File: src/rtl/store_buffer_if.sv
// Store buffer bus bundle: MEM-unit enqueue, ROB commit/flush, data-memory write port,
// load forwarding lookup and occupancy status.
interface store_buffer_if #(
    parameter int ADDR_WIDTH = 32,
    parameter int DATA_WIDTH = 32,
    parameter int ROB_WIDTH  = 5
);
    logic                  enq_valid;
    logic                  enq_ready;
    logic [ADDR_WIDTH-1:0] enq_addr;
    logic [DATA_WIDTH-1:0] enq_data;
    logic [2:0]            enq_funct3;
    logic [ROB_WIDTH-1:0]  enq_rob_id;
    logic                  enq_misaligned;

    logic                  commit_valid;
    logic [ROB_WIDTH-1:0]  commit_rob_id;
    logic                  flush;

    logic                  mem_wvalid;
    logic                  mem_wready;
    logic [ADDR_WIDTH-1:0] mem_waddr;
    logic [DATA_WIDTH-1:0] mem_wdata;
    logic [3:0]            mem_wstrb;

    logic [ADDR_WIDTH-1:0] ld_addr;
    logic [2:0]            ld_funct3;
    logic                  fwd_hit;
    logic [DATA_WIDTH-1:0] fwd_data;
    logic                  fwd_conflict;

    logic                  empty;
    logic                  full;

    modport slave (
        input  enq_valid, enq_addr, enq_data, enq_funct3, enq_rob_id,
        input  commit_valid, commit_rob_id, flush,
        input  mem_wready, ld_addr, ld_funct3,
        output enq_ready, enq_misaligned,
        output mem_wvalid, mem_waddr, mem_wdata, mem_wstrb,
        output fwd_hit, fwd_data, fwd_conflict, empty, full
    );

    modport master (
        output enq_valid, enq_addr, enq_data, enq_funct3, enq_rob_id,
        output commit_valid, commit_rob_id, flush,
        output mem_wready, ld_addr, ld_funct3,
        input  enq_ready, enq_misaligned,
        input  mem_wvalid, mem_waddr, mem_wdata, mem_wstrb,
        input  fwd_hit, fwd_data, fwd_conflict, empty, full
    );
endinterface

File: src/rtl/store_buffer.sv
// In-order store buffer: aligns stores, holds them until ROB commit, drains committed
// entries to data memory and forwards buffered data to younger loads.
module store_buffer #(
    parameter int ADDR_WIDTH = 32,
    parameter int DATA_WIDTH = 32,
    parameter int ROB_WIDTH  = 5,
    parameter int DEPTH      = 8
) (
    input logic           clk,
    input logic           rst_n,
    store_buffer_if.slave sb
);
    localparam int PTR_W = $clog2(DEPTH);
    localparam int CNT_W = PTR_W + 1;
    localparam int WA_W  = ADDR_WIDTH - 2;

    logic [DEPTH-1:0]      valid_q, valid_d;
    logic [DEPTH-1:0]      cmt_q, cmt_d;
    logic [WA_W-1:0]       addr_q [DEPTH];
    logic [WA_W-1:0]       addr_d [DEPTH];
    logic [DATA_WIDTH-1:0] data_q [DEPTH];
    logic [DATA_WIDTH-1:0] data_d [DEPTH];
    logic [3:0]            strb_q [DEPTH];
    logic [3:0]            strb_d [DEPTH];
    logic [ROB_WIDTH-1:0]  rob_q  [DEPTH];
    logic [ROB_WIDTH-1:0]  rob_d  [DEPTH];
    logic [PTR_W-1:0]      head_q, head_d, tail_q, tail_d;
    logic [CNT_W-1:0]      count_q, count_d;
    logic                  misaligned_q, misaligned_d;

    logic                  full_w;
    logic                  head_live;
    logic                  drain;
    logic                  enq_fire;
    logic                  enq_write;
    logic [1:0]            enq_off;
    logic                  enq_ok;
    logic [DATA_WIDTH-1:0] enq_wdata;
    logic [3:0]            enq_strb;
    logic [CNT_W-1:0]      n_cmt;

    assign full_w    = (count_q == CNT_W'(DEPTH));
    assign head_live = valid_q[head_q] && cmt_q[head_q];
    assign drain     = head_live && sb.mem_wready;
    assign enq_fire  = sb.enq_valid && !full_w;
    assign enq_write = enq_fire && enq_ok && !sb.flush;

    always_comb begin
        enq_off   = sb.enq_addr[1:0];
        enq_ok    = 1'b0;
        enq_wdata = '0;
        enq_strb  = '0;
        case (sb.enq_funct3)
            3'b000: begin
                enq_ok    = 1'b1;
                enq_wdata = DATA_WIDTH'(sb.enq_data[7:0]) << {enq_off, 3'b000};
                enq_strb  = 4'b0001 << enq_off;
            end
            3'b001: begin
                enq_ok    = !enq_off[0];
                enq_wdata = DATA_WIDTH'(sb.enq_data[15:0]) << {enq_off, 3'b000};
                enq_strb  = 4'b0011 << enq_off;
            end
            3'b010: begin
                enq_ok    = (enq_off == 2'b00);
                enq_wdata = sb.enq_data;
                enq_strb  = 4'b1111;
            end
            default: ;
        endcase
    end

    always_comb begin
        valid_d      = valid_q;
        cmt_d        = cmt_q;
        addr_d       = addr_q;
        data_d       = data_q;
        strb_d       = strb_q;
        rob_d        = rob_q;
        head_d       = head_q;
        tail_d       = tail_q;
        count_d      = count_q;
        n_cmt        = '0;
        misaligned_d = enq_fire && !enq_ok;

        // Only uncommitted entries can match, so a reused ROB tag never re-commits an old store.
        if (sb.commit_valid) begin
            for (int i = 0; i < DEPTH; i++) begin
                if (valid_q[i] && !cmt_q[i] && rob_q[i] == sb.commit_rob_id)
                    cmt_d[i] = 1'b1;
            end
        end
        for (int i = 0; i < DEPTH; i++) begin
            if (valid_d[i] && cmt_d[i])
                n_cmt = n_cmt + CNT_W'(1);
        end

        if (drain) begin
            valid_d[head_q] = 1'b0;
            cmt_d[head_q]   = 1'b0;
            head_d          = head_q + PTR_W'(1);
        end

        if (sb.flush) begin
            for (int i = 0; i < DEPTH; i++) begin
                if (!cmt_d[i])
                    valid_d[i] = 1'b0;
            end
            // Committed entries are a contiguous prefix from head, including one draining now.
            tail_d  = head_q + PTR_W'(n_cmt);
            count_d = n_cmt - CNT_W'(drain);
        end else begin
            if (enq_write) begin
                valid_d[tail_q] = 1'b1;
                cmt_d[tail_q]   = 1'b0;
                addr_d[tail_q]  = sb.enq_addr[ADDR_WIDTH-1:2];
                data_d[tail_q]  = enq_wdata;
                strb_d[tail_q]  = enq_strb;
                rob_d[tail_q]   = sb.enq_rob_id;
                tail_d          = tail_q + PTR_W'(1);
            end
            count_d = count_q + CNT_W'(enq_write) - CNT_W'(drain);
        end
    end

    always_ff @(posedge clk or negedge rst_n) begin
        if (!rst_n) begin
            valid_q      <= '0;
            cmt_q        <= '0;
            head_q       <= '0;
            tail_q       <= '0;
            count_q      <= '0;
            misaligned_q <= 1'b0;
            for (int i = 0; i < DEPTH; i++) begin
                addr_q[i] <= '0;
                data_q[i] <= '0;
                strb_q[i] <= '0;
                rob_q[i]  <= '0;
            end
        end else begin
            valid_q      <= valid_d;
            cmt_q        <= cmt_d;
            head_q       <= head_d;
            tail_q       <= tail_d;
            count_q      <= count_d;
            misaligned_q <= misaligned_d;
            addr_q       <= addr_d;
            data_q       <= data_d;
            strb_q       <= strb_d;
            rob_q        <= rob_d;
        end
    end

    logic [1:0]            ld_off;
    logic [3:0]            ld_mask;
    logic [PTR_W-1:0]      fwd_idx;
    logic                  fwd_found;
    logic [3:0]            fwd_strb;
    logic [DATA_WIDTH-1:0] fwd_word;
    logic                  fwd_full;

    // Walk oldest to youngest so the last overlapping entry seen is the youngest.
    always_comb begin
        ld_off    = sb.ld_addr[1:0];
        fwd_idx   = '0;
        fwd_found = 1'b0;
        fwd_strb  = '0;
        fwd_word  = '0;
        case (sb.ld_funct3[1:0])
            2'b00:   ld_mask = 4'b0001 << ld_off;
            2'b01:   ld_mask = 4'b0011 << ld_off;
            default: ld_mask = 4'b1111;
        endcase
        for (int i = 0; i < DEPTH; i++) begin
            fwd_idx = head_q + PTR_W'(i);
            if (valid_q[fwd_idx] && addr_q[fwd_idx] == sb.ld_addr[ADDR_WIDTH-1:2]
                && (strb_q[fwd_idx] & ld_mask) != 4'b0000) begin
                fwd_found = 1'b1;
                fwd_strb  = strb_q[fwd_idx];
                fwd_word  = data_q[fwd_idx];
            end
        end
        fwd_full = ((fwd_strb & ld_mask) == ld_mask);
    end

    assign sb.fwd_hit        = fwd_found && fwd_full;
    assign sb.fwd_conflict   = fwd_found && !fwd_full;
    assign sb.fwd_data       = (fwd_found && fwd_full) ? fwd_word : '0;

    assign sb.enq_ready      = !full_w;
    assign sb.enq_misaligned = misaligned_q;
    assign sb.full           = full_w;
    assign sb.empty          = (count_q == '0);
    assign sb.mem_wvalid     = head_live;
    assign sb.mem_waddr      = head_live ? {addr_q[head_q], 2'b00} : '0;
    assign sb.mem_wdata      = head_live ? data_q[head_q] : '0;
    assign sb.mem_wstrb      = head_live ? strb_q[head_q] : '0;
endmodule

File: src/flat_wrapper.sv
// flat-port wrapper written by rule: the top's interface ports become plain ports
module store_buffer_flat 
#(
    parameter int ADDR_WIDTH = 32,
    parameter int DATA_WIDTH = 32,
    parameter int ROB_WIDTH  = 5,
    parameter int DEPTH      = 8
)
  (clk, rst_n, sb_enq_valid, sb_enq_addr, sb_enq_data, sb_enq_funct3, sb_enq_rob_id, sb_commit_valid, sb_commit_rob_id, sb_flush, sb_mem_wready, sb_ld_addr, sb_ld_funct3, sb_enq_ready, sb_enq_misaligned, sb_mem_wvalid, sb_mem_waddr, sb_mem_wdata, sb_mem_wstrb, sb_fwd_hit, sb_fwd_data, sb_fwd_conflict, sb_empty, sb_full);
  store_buffer_if #(.ADDR_WIDTH(ADDR_WIDTH), .DATA_WIDTH(DATA_WIDTH), .ROB_WIDTH(ROB_WIDTH)) sb_i ();
  input logic clk;
  input logic rst_n;
  input wire logic [$bits(sb_i.enq_valid)-1:0] sb_enq_valid;
  input wire logic [$bits(sb_i.enq_addr)-1:0] sb_enq_addr;
  input wire logic [$bits(sb_i.enq_data)-1:0] sb_enq_data;
  input wire logic [$bits(sb_i.enq_funct3)-1:0] sb_enq_funct3;
  input wire logic [$bits(sb_i.enq_rob_id)-1:0] sb_enq_rob_id;
  input wire logic [$bits(sb_i.commit_valid)-1:0] sb_commit_valid;
  input wire logic [$bits(sb_i.commit_rob_id)-1:0] sb_commit_rob_id;
  input wire logic [$bits(sb_i.flush)-1:0] sb_flush;
  input wire logic [$bits(sb_i.mem_wready)-1:0] sb_mem_wready;
  input wire logic [$bits(sb_i.ld_addr)-1:0] sb_ld_addr;
  input wire logic [$bits(sb_i.ld_funct3)-1:0] sb_ld_funct3;
  output wire logic [$bits(sb_i.enq_ready)-1:0] sb_enq_ready;
  output wire logic [$bits(sb_i.enq_misaligned)-1:0] sb_enq_misaligned;
  output wire logic [$bits(sb_i.mem_wvalid)-1:0] sb_mem_wvalid;
  output wire logic [$bits(sb_i.mem_waddr)-1:0] sb_mem_waddr;
  output wire logic [$bits(sb_i.mem_wdata)-1:0] sb_mem_wdata;
  output wire logic [$bits(sb_i.mem_wstrb)-1:0] sb_mem_wstrb;
  output wire logic [$bits(sb_i.fwd_hit)-1:0] sb_fwd_hit;
  output wire logic [$bits(sb_i.fwd_data)-1:0] sb_fwd_data;
  output wire logic [$bits(sb_i.fwd_conflict)-1:0] sb_fwd_conflict;
  output wire logic [$bits(sb_i.empty)-1:0] sb_empty;
  output wire logic [$bits(sb_i.full)-1:0] sb_full;
  assign sb_i.enq_valid = sb_enq_valid;
  assign sb_i.enq_addr = sb_enq_addr;
  assign sb_i.enq_data = sb_enq_data;
  assign sb_i.enq_funct3 = sb_enq_funct3;
  assign sb_i.enq_rob_id = sb_enq_rob_id;
  assign sb_i.commit_valid = sb_commit_valid;
  assign sb_i.commit_rob_id = sb_commit_rob_id;
  assign sb_i.flush = sb_flush;
  assign sb_i.mem_wready = sb_mem_wready;
  assign sb_i.ld_addr = sb_ld_addr;
  assign sb_i.ld_funct3 = sb_ld_funct3;
  assign sb_enq_ready = sb_i.enq_ready;
  assign sb_enq_misaligned = sb_i.enq_misaligned;
  assign sb_mem_wvalid = sb_i.mem_wvalid;
  assign sb_mem_waddr = sb_i.mem_waddr;
  assign sb_mem_wdata = sb_i.mem_wdata;
  assign sb_mem_wstrb = sb_i.mem_wstrb;
  assign sb_fwd_hit = sb_i.fwd_hit;
  assign sb_fwd_data = sb_i.fwd_data;
  assign sb_fwd_conflict = sb_i.fwd_conflict;
  assign sb_empty = sb_i.empty;
  assign sb_full = sb_i.full;
  store_buffer #(.ADDR_WIDTH(ADDR_WIDTH), .DATA_WIDTH(DATA_WIDTH), .ROB_WIDTH(ROB_WIDTH), .DEPTH(DEPTH)) u_core (.clk(clk), .rst_n(rst_n), .sb(sb_i));
endmodule
File: config.mk
export PLATFORM = asap7
export DESIGN_NAME = store_buffer_flat
export DESIGN_NICKNAME = d
export VERILOG_FILES = /design/src/rtl/store_buffer_if.sv /design/src/rtl/store_buffer.sv /design/src/flat_wrapper.sv
export SDC_FILE = /design/constraint.sdc
export NUM_CORES = 2
export LEC_CHECK = 0
export BUFFER_PORTS_ARGS = -buffer_cell BUFx2_ASAP7_75t_R
export CAP_MARGIN = 15
export CORE_MARGIN = 0.75
export CORE_UTILIZATION = 60
export CORNER = BC
export CTS_BUF_LIST = BUFx4_ASAP7_75t_R BUFx8_ASAP7_75t_R
export CTS_CLUSTER_SIZE = 10
export DETAILED_ROUTE_END_ITERATION = 8
export PLACE_DENSITY = 0.8
export SLEW_MARGIN = 20
export SYNTH_ARGS = -nofsm -noshare
export SYNTH_HDL_FRONTEND = slang
export SYNTH_SLANG_ARGS = --single-unit
File: constraint.sdc
# times in ps, capacitances in fF
create_clock -name clk -period 1490 [get_ports clk]
set_clock_uncertainty 10 [all_clocks]
set_input_delay 298 -clock clk [delete_from_list [all_inputs] [get_ports clk]]
set_output_delay 298 -clock clk [all_outputs]
set_load 1 [all_outputs]
==> flow_metrics.env <==
export IMPL_run_status="finished with violations"
export IMPL_failed_checks="max-slew violations"
export IMPL_synthFlopType="DFFASRHQNx1"
export IMPL_cts_tree="done"
export IMPL_cts_buffers_inserted=75
export IMPL_antennaDiodeCount=0
export IMPL_crit_type="flip-flop to output port"
export IMPL_tightest_slew_ps=331
export IMPL_worstPathArrival_ps=947
export IMPL_relSlewSlack=-0.0341
export IMPL_synth_area_um2=877
export IMPL_swShare=0.472
export IMPL_synthTopCellsByCount="AO21x1, NAND2x1, OA21x2"
export IMPL_root_buffer="BUFx8"
export IMPL_yosysTopAreaCellShare=0.257
export IMPL_setup_ws_ps=235
export IMPL_fin_setup_tns_ps=0
export IMPL_post_place_ws_ps=330
export IMPL_grt_max_degree=155
export IMPL_place_gp_congestion=0.766
export IMPL_port_buffers=221
export IMPL_ys_ff_latch=595
export IMPL_power_density_nw_per_um2=8040
export IMPL_ir_drop_uv=6970
export IMPL_ys_seq_area_frac=0.257
export IMPL_synth_area_leaders="DFFASRHQNx1, OA211x2, AO21x1"
export IMPL_rsz0062_at_grt="no"
export IMPL_pwr_share_comb=0.769
export IMPL_ys_types=49
export IMPL_cp_max_fo=88
export IMPL_seq_power_share=0.158
export IMPL_cts_path_max_buffers=3
export IMPL_cp_start_kind="flip-flop"
export IMPL_clk_latency_ps=76
export IMPL_syn_inst=7357
export IMPL_grt_pass1_wl_mm=39.4
export IMPL_synth_warnings=1
export IMPL_overflow=0
export IMPL_slew_viol_final=58
export IMPL_vias=76586
export IMPL_hp_class="flip-flop to flip-flop"
export IMPL_cts_resized=0
export IMPL_syn_area_per_cell_um2=0.119
export IMPL_cts_setup_buffers=0
export IMPL_remaining_drc_errors=0
export IMPL_first_iter_violations=2790
export IMPL_p_leak_nw=540
export IMPL_avgRoutedWirePerCell_um=3.50
export IMPL_top_level_ports=225
export IMPL_vias_per_cell=9.54
export IMPL_async_reset_ff_frac=1.00
export IMPL_drt_total_wl_mm=28.1
export IMPL_ctsHoldBuffers=0
export IMPL_yosysMostFrequentCell="AO21x1"
export IMPL_core_area_um2=1450
export IMPL_worstPathRequired_ps=1182
export IMPL_start_util=0.603
export IMPL_power_mw=7.29
export IMPL_finalNetCount=7754
export IMPL_area_growth_pct=3.48
export IMPL_yosys_area_top_type="DFFASRHQNx1"
export IMPL_hold_viol=0
export IMPL_clock_fmax_mhz=797
export IMPL_dieArea_um2=1580
export IMPL_hpwl_mm=18.4
export IMPL_setup_viol=0
export IMPL_fin_crit_ps=1255
export IMPL_clkTransAtPathRegs_ps=11
export IMPL_p_sw_mw=3.44
export IMPL_rows=141
export IMPL_die_w_um=39.7
export IMPL_post_route_util=0.624
export IMPL_maxCapViolCount=0
export IMPL_clkPwrFrac=0.073
export IMPL_grt_use_total=0.206
export IMPL_die_y_um=39.7
export IMPL_h_tree_depth=3
export IMPL_firstDrtPassIters=5
export IMPL_hold_ws_ps=34.5
export IMPL_drtAntennaViolNets=0
export IMPL_cts_sinks=595
export IMPL_grt_pass1_vias=64576
export IMPL_p_int_mw=3.85
export IMPL_period_share=0.842
export IMPL_drive_above_1_share=0.359
export IMPL_critPathCaptureType="output port"
layout make-up:
| class | instances | area [µm²] |
|---|---|---|
| Clock buffer | 106 | 17.3 |
| Fill cell | 7919 | 546 |
| Multi-Input combinational cell | 5540 | 576 |
| Tie cell | 597 | 26.1 |
| Timing Repair Buffer | 309 | 28.1 |
| Inverter | 516 | 22.7 |
| Clock inverter | 12 | 0.831 |
| Tap cell | 353 | 10.3 |
| Sequential cell | 595 | 226 |
flip-flops by register name (all words and copies together), names as in the netlist:
signal / cells
u_core.sb.enq_misaligned: 1
u_core.rob_q: 40
u_core.data_q: 256
u_core.cmt_q: 8
u_core.head_q: 3
u_core.tail_q: 3
u_core.addr_q: 240
u_core.valid_q: 8
u_core.count_q: 4
u_core.strb_q: 32
cell families after synthesis:
kind of cell | synth area share
AOI/OAI and AO/OA | 0.396
other | 0.0000998
xor gates and xnor gates | 0.0220
adders and majority gates | 0.000466
buffers and inverters | 0.0861
and+or+nand+nor | 0.238
DFF | 0.257
per-stage QoR:
stage	cell area, µm²	std cells
detailed placement	885	7899
global route	907	8028
floorplan	903	7952
global placement	885	7899
finish	907	8028
CTS	904	8017
power by group through the flow:
stage / clock [mW] / sequential, mW / combinational (mW)
floorplan: 0 / 1.12 / 4.78
global placement: 0 / 1.15 / 5.33
detailed placement: 0 / 1.16 / 5.39
CTS: 0.526 / 1.15 / 5.40
global route: 0.547 / 1.16 / 5.68
finish: 0.532 / 1.15 / 5.61
cells in the final DEF (no fill, tap or decap), drive strengths merged, types with 39 or more instances in the layout:
cell type | synthesis | final
AO32 | 50 | 50
AND2 | 599 | 599
INV | 516 | 528
OA21 | 687 | 687
OR3 | 290 | 290
XNOR2 | 108 | 108
NAND2 | 815 | 815
AND3 | 70 | 70
AOI22 | 71 | 71
AND4 | 44 | 44
TIEHI | 1 | 595
AOI211 | 81 | 81
DFFASRHQN | 595 | 595
AO22 | 80 | 80
NOR2 | 239 | 239
AOI21 | 271 | 271
AO211 | 39 | 39
OAI21 | 144 | 144
BUF | 704 | 415
OR2 | 141 | 141
AO21 | 832 | 832
OA211 | 665 | 665
AO221 | 77 | 77
final timing paths:
check / startpoint / end / slack [ps] / depth (start not counted)
setup / recovery: u_core.head_q[2]$_DFFE_PN0P_ / sb_fwd_data[5] / 235 / 18
hold / removal: u_core.data_q[18]$_DFFE_PN0P_ / u_core.data_q[18]$_DFFE_PN0P_ / 34 / 1
setup reg to reg: u_core.head_q[2]$_DFFE_PN0P_ / u_core.count_q[2]$_DFF_PN0_ / 921 / 13
hold reg to reg: u_core.data_q[18]$_DFFE_PN0P_ / u_core.data_q[18]$_DFFE_PN0P_ / 34 / 1
max in group asynchronous: rst_n / u_core.addr_q[105]$_DFFE_PN0P_ / 984 / 3
min in group asynchronous: rst_n / u_core.rob_q[2]$_DFFE_PN0P_ / 220 / 1
worst max-delay path, cell delays in order, from the launching register on:
cell and delay [ps]:
DFFASRHQNx1 54, BUFx6f 52, BUFx3 49, BUFx16f 31
NOR2x1 78, BUFx6f 40, OA211x2 45, AO21x1 20
OR3x1 22, AND4x1 14, AND5x1 19, AND5x2 39
BUFx3 65, AO32x1 41, OR3x1 21, OA211x2 22
AO21x2 58, OA211x2 58, BUFx2 17
layer usage:
layer / routed length (µm) / global-route usage / share of wire / vias to the layer above
M1: - / - / - / 26049
M2: 7300 / 0.429 / 0.26 / 40757
M3: 13500 / 0.422 / 0.48 / 8440
M4: 5720 / 0.0888 / 0.20 / 1265
M5: 1530 / 0.0688 / 0.055 / 73
M6: 69 / 0.0000391 / 0.0025 / 2
M7: 18 / 0.00116 / 0.00064 / -
Note: power is estimated with default switching activity, not from simulation.
